### src/rtl/fs_hs_pkg.sv
// Shared definitions for the fs_hs registered ripple-borrow subtractor.
// Holds the default width and the half-subtractor cell equations.
package fs_hs_pkg;

    localparam int FS_HS_DEFAULT_WIDTH = 1;

    function automatic logic hs_diff(input logic x, input logic y);
        return x ^ y;
    endfunction

    function automatic logic hs_borrow(input logic x, input logic y);
        return ~x & y;
    endfunction

endpackage

### src/rtl/fs_hs_half_sub.sv
// One-bit half subtractor: d = x - y (mod 2), bo = borrow out.
module fs_hs_half_sub
    import fs_hs_pkg::*;
(
    input  logic x,
    input  logic y,
    output logic d,
    output logic bo
);

    assign d  = hs_diff(x, y);
    assign bo = hs_borrow(x, y);

endmodule

### src/rtl/fs_hs.sv
// Registered ripple-borrow subtractor: {bor, sub} = a - b - bin, one-cycle latency.
// Optional registered zero flag on the difference when FS_HS_ZERO_FLAG_EN is defined.
module fs_hs
    import fs_hs_pkg::*;
#(
    parameter int WIDTH = FS_HS_DEFAULT_WIDTH
) (
    input  logic             clk,
    input  logic             rst,
    input  logic             in_valid,
    input  logic [WIDTH-1:0] a,
    input  logic [WIDTH-1:0] b,
    input  logic             bin,
    output logic [WIDTH-1:0] sub,
    output logic             bor,
    output logic             out_valid
`ifdef FS_HS_ZERO_FLAG_EN
    ,
    output logic             zero
`endif
);

    typedef struct packed {
        logic             bor;
        logic [WIDTH-1:0] sub;
    } fs_hs_res_t;

    logic [WIDTH:0]   chain;
    logic [WIDTH-1:0] d1;
    logic [WIDTH-1:0] b1;
    logic [WIDTH-1:0] b2;
    logic [WIDTH-1:0] diff;

    fs_hs_res_t res_next;
    fs_hs_res_t res_reg;
    logic       valid_reg;

    assign chain[0] = bin;

    // Each bit: HS1 on the operands, HS2 folds in the incoming borrow.
    generate
        for (genvar gi = 0; gi < WIDTH; gi++) begin : g_bit
            fs_hs_half_sub u_hs1 (
                .x  (a[gi]),
                .y  (b[gi]),
                .d  (d1[gi]),
                .bo (b1[gi])
            );

            fs_hs_half_sub u_hs2 (
                .x  (d1[gi]),
                .y  (chain[gi]),
                .d  (diff[gi]),
                .bo (b2[gi])
            );

            assign chain[gi+1] = b1[gi] | b2[gi];
        end
    endgenerate

    assign res_next.sub = diff;
    assign res_next.bor = chain[WIDTH];

`ifdef FS_HS_ZERO_FLAG_EN
    logic zero_reg;

    always_ff @(posedge clk or posedge rst) begin
        if (rst) begin
            zero_reg <= 1'b0;
        end else if (in_valid) begin
            zero_reg <= (res_next.sub == '0);
        end
    end

    assign zero = zero_reg;
`endif

    always_ff @(posedge clk or posedge rst) begin
        if (rst) begin
            res_reg   <= '0;
            valid_reg <= 1'b0;
        end else begin
            valid_reg <= in_valid;
            if (in_valid) begin
                res_reg <= res_next;
            end
        end
    end

    assign sub       = res_reg.sub;
    assign bor       = res_reg.bor;
    assign out_valid = valid_reg;

endmodule

### config.mk
export PLATFORM = asap7
export DESIGN_NAME = fs_hs
export DESIGN_NICKNAME = d
export VERILOG_FILES = /design/src/rtl/fs_hs_pkg.sv /design/src/rtl/fs_hs_half_sub.sv /design/src/rtl/fs_hs.sv
export SDC_FILE = /design/constraint.sdc
export NUM_CORES = 1
export LEC_CHECK = 0
export BUFFER_PORTS_ARGS = -buffer_cell BUFx2_ASAP7_75t_R
export CORE_AREA = 0.8 0.8 4.9 5.1
export CORNER = TC
export DETAILED_ROUTE_END_ITERATION = 10
export DIE_AREA = 0 0 5.7 5.9
export SYNTH_ARGS = -nofsm -noshare
export SYNTH_HDL_FRONTEND = slang
export SYNTH_SLANG_ARGS = --single-unit
### constraint.sdc
# times in ps, capacitances in fF
create_clock -name clk -period 157 [get_ports clk]
set_input_delay 31.4 -clock clk [delete_from_list [all_inputs] [get_ports clk]]
set_output_delay 31.4 -clock clk [all_outputs]
set_load 1 [all_outputs]
==> flow_summary.toml, run 1 <==
[die]
num_rows = 15
chipWidth_um = 5.700
io_pins = 9
dieArea_um2 = 33.63
core-area_um2 = 16.40
die_h_um = 5.900
start_util_pct = 12.80

[drt]
first_pass_iters = 1
vias_per_cell = 2.590
wl_m4_um = 6
drt_wl_total_um = 33
m2_length_um = 14
wire_per_inst_um = 0.5410
drt_iter0_drc = 0
dr_total_vias = 158
drc = 0
wl_m3_um = 9
ant_nets = 0

[final_layout]
final_cell_mix = "BUFx2 (11), INVx1 (3), DFFASRHQNx1 (3), TIEHIx1 (3), BUFx3 (3)"
n_antenna_cell = 0
regArea_um2 = 1.137
multi_input_area_um2 = 0.5832
nFillCells = 92
finalInstanceArea_um2 = 4.126
final_util_pct = 25.16
layout_commonest_cell = "BUFx2"
nNetsFinal = 39
area_delta_synth_final_pct = 96.48
drive_gt1_share_pct = 61.29

[clock_network]
cts_tree = "done"
cts_max_path_buffers = 2
clk_pin_slew_ps = 9
cts_buffers = 3
clock-root-buffer = "BUFx2"
cts_num_sinks = 3
h-tree-depth = 1
clk-insertion-delay-late_ps = 34

[synthesis]
syn-cell-area_um2 = 2.100
yosysSeqAreaShare_pct = 54.17
synth_cell_types = 8
syn_inst = 15
yosys_warnings = 1
ys_ff_latch = 3
synth.avg_cell_area_um2 = 0.1400

[critical_path]
max_stage_delay_ps = 62
critPathBufInv = 2
crit_arrival_ps = 125
cp-end-kind = "primary output"
worstSetupStartpointType = "flip-flop"
path_depth = 2
critPathRequiredTime_ps = 126
rr_startpoint = "bor"
cp-endpoint = "sub"
cp_top_family = "flip-flops"
crit_path_start = "sub"
reg2regPathDepth = 3
ff2ff_setup_slack_ps = 31
critPathSlowestCell = "DFFASRHQNx1"
critPathMaxFanout = 2
worstSetupPathType = "flip-flop to primary output"
worstPathCellList = "INVx3 -> BUFx3"
reg2reg_to = "bor"

[hold_path]
hold_path_class = "input pin to flip-flop"

[timing]
tightest_slew_ps = 48.26
fmaxAchievable_mhz = 6392
slew_headroom_pct = 84.92
skew_ps = 0
hold_viol = 0
drv_slew = 0
rsz0062_at_grt = "yes"
min_period_ps = 156.5
finalCritPeriodShare_pct = 99.65
setup_violations = 0

[status]
status = "finished, final reports clean"

[global_routing]
m3_usage_pct = 1.677
gr-usage-m2_pct = 3.149
grt_pass1_vias = 162
grt-busiest-layer = "M2"
grt_first_pass_wirelength_um = 59
grt_usage_pct = 1.708
m4_usage_pct = 2.094
grt_max_degree = 6
grt_overflow_total = 0

[power_and_ir_drop]
leakagePower_nw = 2.276
power_density_nw_per_um2 = 18760
ir_drop_mv = 2.004

[placed_design]
place_congestion = 0.4583
placed_cell_area_um2 = 3.645
hpwl_um = 29.80
numPortBuffers = 8

[run]
maxCapViolations = 0
==> cells by family (layout without fill, tap and decap cells) <==
family,count (synthesis),in the layout,share of synthesized area (%)
simple gates,2,2,8.333
other cells,1,3,2.083
flops,3,3,54.17
buf+inv,6,20,15.97
fa+ha+maj,1,1,9.722
compound gates,2,2,9.722
==> synthesized netlist by cell type, drive strengths merged <==
master / number / share of area [%]
FA: 1 / 9.7
OA21: 2 / 9.7
INV: 6 / 16
TIEHI: 1 / 2.1
DFFASRHQN: 3 / 54
NAND2: 2 / 8.3
==> stage by stage <==
step                std cells  setup TNS [ps]   power (W)  setup slack (ps)  hold WS (ps)
detailed placement         55          -15.82  0.00003874            -15.82         35.11
global placement           55          -14.90  0.00003867            -14.90         34.95
global route               61          -6.385  0.00008088            -4.002         5.184
finish                     61               0  0.00007741            0.5465         6.075
floorplan                  17               0  0.00003253             4.927         16.94
CTS                        61         -0.3133  0.00007843           -0.3133         5.740
==> worst register-to-register path: cells and delay by family, from the launching register on <==
kind                   cells  stage delay [ps]
buffers and inverters      2               28
DFF                        1               62
AOI/OAI and AO/OA          1               19
==> state kept, by name, summed over array words and instances, names as in the netlist <==
name	flops
sub	1
bor	1
out_valid	1
==> area by class of cell <==
class	count	share of cell area, %
Clock buffer	4	7.067
Inverter	6	8.127
Multi-Input combinational cell	5	14.13
Sequential cell	3	27.56
Tap cell	30	21.20
Tie cell	3	3.180
Timing Repair Buffer	10	18.73
==> where the power goes <==
part           internal [W]  leakage [nW]  switching, W
clock             0.0000253         0.273     0.0000114
combinational    0.00000972          1.45    0.00000740
sequential        0.0000220         0.554    0.00000152
total             0.0000570          2.28     0.0000204
==> timing repair <==
action	in CTS	in global routing
gates cloned	0	0
setup buffers	1	0
gates resized for setup	2	0
hold buffers	1	0
setup endpoints to repair	2	2
endpoints found under the hold margin	3	0
==> worst min-delay path by stage <==
stage / depth (start not counted) / slack (ps) / from / endpoint
2_1_floorplan: 1 / 17 / rst / bor
3_3_place_gp: 2 / 35 / rst / bor
3_5_place_dp: 2 / 35 / rst / out_valid
4_1_cts: 1 / 6 / in_valid / out_valid
5_1_grt: 1 / 5 / in_valid / out_valid
6_report: 1 / 6 / in_valid / out_valid
==> routing by layer <==
metal,part of all wire [%],up-vias
M7,0,-
M6,0,0
M5,9.1,0
M4,18,4
M3,27,12
M2,42,76
M1,-,66
No activity file was read; power rests on OpenSTA's default activity.
==> run 2: changes to the inputs <==
--- a/config.mk
+++ b/config.mk
@@ -5,6 +5,7 @@
 export SDC_FILE = /design/constraint.sdc
 export NUM_CORES = 1
 export LEC_CHECK = 0
+export ABC_AREA = 1
 export BUFFER_PORTS_ARGS = -buffer_cell BUFx2_ASAP7_75t_R
 export CORE_AREA = 0.8 0.8 4.9 5.1
 export CORNER = TC
@@ -13,3 +14,4 @@
 export SYNTH_ARGS = -nofsm -noshare
 export SYNTH_HDL_FRONTEND = slang
 export SYNTH_SLANG_ARGS = --single-unit
+export TNS_END_PERCENT = 100
==> run 2 against run 1 <==
Synthesized cell count rose by 13%. Wire length rose by 6.1%. Critical endpoint is now bor. Cell area rose by 7.8%. Largest power group unchanged. Clock power barely moved.
==> flow_summary.toml, run 2 <==
[status]
status = "finished, final reports clean"

[hold_path]
min-delay-start = "in_valid"
holdPathEnd = "out_valid"
min_path_cells = 1
hold_path_class = "input pin to flip-flop"

[global_routing]
gr-usage-m2_pct = 2.603
m3_usage_pct = 1.972
grt-busiest-layer = "M5"
grt_overflow_total = 0
grt_pass1_vias = 181
grt_first_pass_wirelength_um = 62
grt_max_degree = 6
grt_usage_pct = 1.774
m4_usage_pct = 2.094

[final_layout]
layout_commonest_cell = "BUFx2"
nFillCells = 92
final_cell_mix = "BUFx2 (11), INVx1 (5), BUFx3 (4)"
finalInstanceArea_um2 = 4.447
drive_gt1_share_pct = 55.88
area_delta_synth_final_pct = 90.61
regArea_um2 = 1.137
n_antenna_cell = 0
multi_input_area_um2 = 0.7873
nNetsFinal = 42

[timing]
rsz0062_at_grt = "yes"
slew_headroom_pct = 86.47
hold_viol = 0
layout_setup_ws_ps = 0.9193
holdWs_ps = 8.911
finalCritPeriodShare_pct = 99.41
fmaxAchievable_mhz = 6407
min_period_ps = 156.1
skew_ps = 0
drv_slew = 0
tns_ps = 0
tightest_slew_ps = 43.29
setup_violations = 0

[synthesis]
async_flop_share_pct = 100.0
syn-cell-area_um2 = 2.333
yosys_warnings = 1
syn_inst = 17
synthTopCellsByArea = "DFFASRHQNx1 (49%), NAND2x2 (13%), INVx1 (9.4%)"
ys_ff_latch = 3
synth_top_area_share_pct = 48.75
ys.flop_type = "DFFASRHQNx1"
synth.avg_cell_area_um2 = 0.1372
synth_cell_types = 8
synthTopCellsByCount = "INVx1 (5), DFFASRHQNx1 (3), INVx3 (2), NAND2x1 (2), NAND2x2 (2)"
yosysSeqAreaShare_pct = 48.75
synth_area_leader_cell = "DFFASRHQNx1"
yosysMostFrequentCell = "INVx1"

[die]
chipWidth_um = 5.700
die_h_um = 5.900
num_rows = 15
core-area_um2 = 16.40
start_util_pct = 14.22
dieArea_um2 = 33.63
io_pins = 9

[clock_network]
h-tree-depth = 1
cts_buffers = 3
clk_pin_slew_ps = 9
cts_max_path_buffers = 2
clk-insertion-delay-late_ps = 34
clock-root-buffer = "BUFx2"
cts_tree = "done"
cts_num_sinks = 3

[drt]
wire_per_inst_um = 0.5469
drt_iter0_drc = 1
drc = 0
first_pass_iters = 2
dr_total_vias = 164
ant_nets = 0
wl_m4_um = 6
wl_m3_um = 11
m2_length_um = 13
drt_wl_total_um = 35
vias_per_cell = 2.563

[placed_design]
hpwl_um = 30.90
placed_cell_area_um2 = 3.878
place_congestion = 0.4583
numPortBuffers = 8
dp_slack_ps = 1.766

[critical_path]
critPathSlowestCell = "DFFASRHQNx1"
worstPathCellList = "INVx3 -> BUFx3"
max_stage_delay_ps = 62
cp-end-kind = "primary output"
critPathRequiredTime_ps = 126
critPathMaxFanout = 2
ff2ff_setup_slack_ps = 29
worstSetupPathType = "flip-flop to primary output"
reg2regPathDepth = 4
rr_startpoint = "bor"
worstSetupStartpointType = "flip-flop"
reg2reg_to = "bor"
crit_arrival_ps = 125

[power_and_ir_drop]
leakagePower_nw = 2.459
ir_drop_mv = 1.826
power.total_w = 0.00007838
power_density_nw_per_um2 = 17630

[run]
maxCapViolations = 0
run 2: timing repair:
item                                    CTS  global route
setup buffers                             2             0
gates cloned                              0             0
hold buffers                              1             0
gates resized for setup                   1             1
endpoints found under the hold margin     3             0
endpoints found under the setup margin    2             2
run 2: cell type report:
class	instances	share of cell area (%)
well taps	30	19.67
tie cells	3	2.951
clock buffers	4	6.557
multi-input cells	6	17.70
inverters	7	8.197
flip-flops and latches	3	25.57
repair buffers	11	19.34
run 2: routing by layer:
metal	share of wire, %	vias up
M7	0	-
M2	37	72
M6	0	0
M3	31	14
M4	17	6
M1	-	72
M5	8.6	0
run 2: through the flow:
stage / cells / util (%)
5_1_grt: 64 / 27.11
4_1_cts: 64 / 27.02
2_1_floorplan: 19 / -
3_3_place_gp: 57 / 23.64
3_5_place_dp: 57 / 23.64
6_report: 64 / 27.11
run 2: cells by family (layout without fill, tap and decap cells):
family / after synthesis / in the layout / synth area share (%)
adder cells (fa/ha/maj): 1 / 1 / 8.750
buffers and inverters: 7 / 22 / 15.63
other: 1 / 3 / 1.875
flip-flops: 3 / 3 / 48.75
AO/OA/AOI/OAI: 1 / 1 / 5.000
AND/OR/NAND/NOR: 4 / 4 / 20.00
run 2: worst max-delay path, delay by kind of cell (launching register included):
family,cells,cell delay (ps)
flip-flops,1,62
buffers and inverters,2,29
run 2: where the power goes:
part | total, W | switching, W | internal, W
registers | 0.0000224 | 0.00000134 | 0.0000210
clock network | 0.0000366 | 0.0000113 | 0.0000253
logic | 0.0000194 | 0.00000908 | 0.0000103
total | 0.0000784 | 0.0000217 | 0.0000567
run 2: worst max-delay path by stage:
stage          cells after the start  slack, ps  start  end
2_1_floorplan                      4         24      a  sub
3_3_place_gp                       5          4      a  sub
3_5_place_dp                       5          2      a  sub
4_1_cts                            2      -0.06    bor  bor
6_report                           2        0.9    bor  bor
5_1_grt                            2         -4    bor  bor
==> run 3: changes to the inputs <==
--- a/config.mk
+++ b/config.mk
@@ -6,11 +6,13 @@
 export NUM_CORES = 1
 export LEC_CHECK = 0
 export ABC_AREA = 1
+export ABC_CLOCK_PERIOD_IN_PS = 157
 export BUFFER_PORTS_ARGS = -buffer_cell BUFx2_ASAP7_75t_R
 export CORE_AREA = 0.8 0.8 4.9 5.1
 export CORNER = TC
 export DETAILED_ROUTE_END_ITERATION = 10
 export DIE_AREA = 0 0 5.7 5.9
+export PLACE_DENSITY = 0.44
 export SYNTH_ARGS = -nofsm -noshare
 export SYNTH_HDL_FRONTEND = slang
 export SYNTH_SLANG_ARGS = --single-unit
==> run 3 against run 2 <==
Sequential cell count stayed put. Count of clock-buffer cells in the layout unchanged. Clock power barely moved. Critical path depth unchanged. Setup slack gained 0.24 ps. Cell area is 2.0% higher. Final cell count increased by 1.6%. Core utilization up 0.53 points. Wire length is 8.6% higher. Register-to-register slack worse by 15 ps. Largest cell class unchanged. Largest power group unchanged.
==> flow_summary.toml, run 3 (synthesis results as in run 2) <==
[status]
status = "finished, final reports clean"

[timing]
min_period_ps = 155.8
skew_ps = 0
slew_headroom_pct = 86.18
drv_slew = 0
hold_viol = 0
fmaxAchievable_mhz = 6417
holdWs_ps = 9.141
setup_violations = 0
tightest_slew_ps = 44.22
finalCritPeriodShare_pct = 99.26
rsz0062_at_grt = "yes"

[critical_path]
max_stage_delay_ps = 62
crit_arrival_ps = 124
worstSetupPathType = "flip-flop to primary output"
cp-end-kind = "primary output"
worstSetupStartpointType = "flip-flop"
critPathMaxFanout = 2
cp_top_family = "flip-flops"
critPathRequiredTime_ps = 126
critPathSlowestCell = "DFFASRHQNx1"
critPathBufInv = 2
worstPathCellList = "INVx3 -> BUFx3"

[die]
dieArea_um2 = 33.63
num_rows = 15
start_util_pct = 14.22
core-area_um2 = 16.40
chipWidth_um = 5.700
io_pins = 9
die_h_um = 5.900

[drt]
m2_length_um = 14
dr_total_vias = 183
drt_iter0_drc = 0
wl_m3_um = 13
wire_per_inst_um = 0.5846
wl_m4_um = 7
ant_nets = 0
drt_wl_total_um = 38
first_pass_iters = 1
vias_per_cell = 2.815
drc = 0

[clock_network]
cts_buffers = 3
h-tree-depth = 1
clk_pin_slew_ps = 9
clock-root-buffer = "BUFx2"
clk-insertion-delay-late_ps = 34
cts_num_sinks = 3
cts_max_path_buffers = 2
cts_tree = "done"

[placed_design]
place_congestion = 0.4583
placed_cell_area_um2 = 3.878
hpwl_um = 30.50
numPortBuffers = 8

[final_layout]
multi_input_area_um2 = 0.7873
regArea_um2 = 1.137
final_cell_mix = "BUFx2 (11), INVx1 (5), BUFx3 (5)"
n_antenna_cell = 0
drive_gt1_share_pct = 57.14
finalInstanceArea_um2 = 4.534
area_delta_synth_final_pct = 94.36
nFillCells = 97
layout_commonest_cell = "BUFx2"
nNetsFinal = 43

[power_and_ir_drop]
switchingPower_w = 0.00002193
power.total_w = 0.00007958
power_frac_seq_pct = 28.1
leakagePower_nw = 2.564
sw_frac_of_total_pct = 27.56
pwr-share-comb_pct = 25.9
ir_drop_mv = 2.812
internal-power_w = 0.00005765
power_density_nw_per_um2 = 17550
clkPwrFrac_pct = 46.0

[global_routing]
grt_usage_pct = 2.079
grt_pass1_vias = 191
grt_overflow_total = 0
grt_max_degree = 6
grt_first_pass_wirelength_um = 72

[hold_path]
hold_path_class = "input pin to flip-flop"

[run]
maxCapViolations = 0
-- run 3: final cells by class --
class,instances,share of cell area (%)
inverter,7,8.039
tap,30,19.29
clock buffer,4,6.431
timing repair buffer,12,20.90
multi-input combinational,6,17.36
sequential,3,25.08
tie,3,2.894
-- run 3: power groups by stage --
stage                logic [W]  registers (W)  clock network, W
finish               0.0000206      0.0000223         0.0000366
global route         0.0000221      0.0000225         0.0000394
CTS                  0.0000193      0.0000223         0.0000376
detailed placement   0.0000154      0.0000228                 0
global placement     0.0000154      0.0000229                 0
floorplan           0.00000908      0.0000227                 0
-- run 3: path summary, 6_finish.rpt --
check                          from         to  slack, ps  cells past startpoint
setup reg to reg                bor        bor         14                      5
min in group asynchronous       rst        sub         15                      3
hold / removal             in_valid  out_valid          9                      1
hold reg to reg                 sub        sub         71                      2
setup / recovery                bor        bor          1                      2
max in group asynchronous       rst        bor        127                      3
-- run 3: layer usage --
metal / global-route usage, % / vias up / share of wire (%)
M7: 0 / - / 0
M6: 0 / 0 / 0
M5: 2.365 / 0 / 5.3
M4: 2.586 / 3 / 18
M3: 2.761 / 16 / 34
M2: 3.030 / 90 / 37
M1: - / 74 / -
-- run 3: metrics by stage --
step	utilization (%)	worst slack, ps	TNS (ps)	std cells
2_1_floorplan	-	23.52	0	19
3_3_place_gp	23.64	0.8541	0	57
3_5_place_dp	23.64	0.7426	0	57
4_1_cts	27.02	-0.08922	-0.08922	64
5_1_grt	27.64	-5.176	-8.811	65
6_report	27.64	1.163	0	65
-- run 3: repair_timing --
action / CTS / global route
hold endpoints to repair: 3 / 0
cloned: 0 / 0
gates resized for setup: 1 / 1
hold buffers: 1 / 0
endpoints found under the setup margin: 2 / 2
setup buffers: 2 / 1
pin swaps: 0 / 0
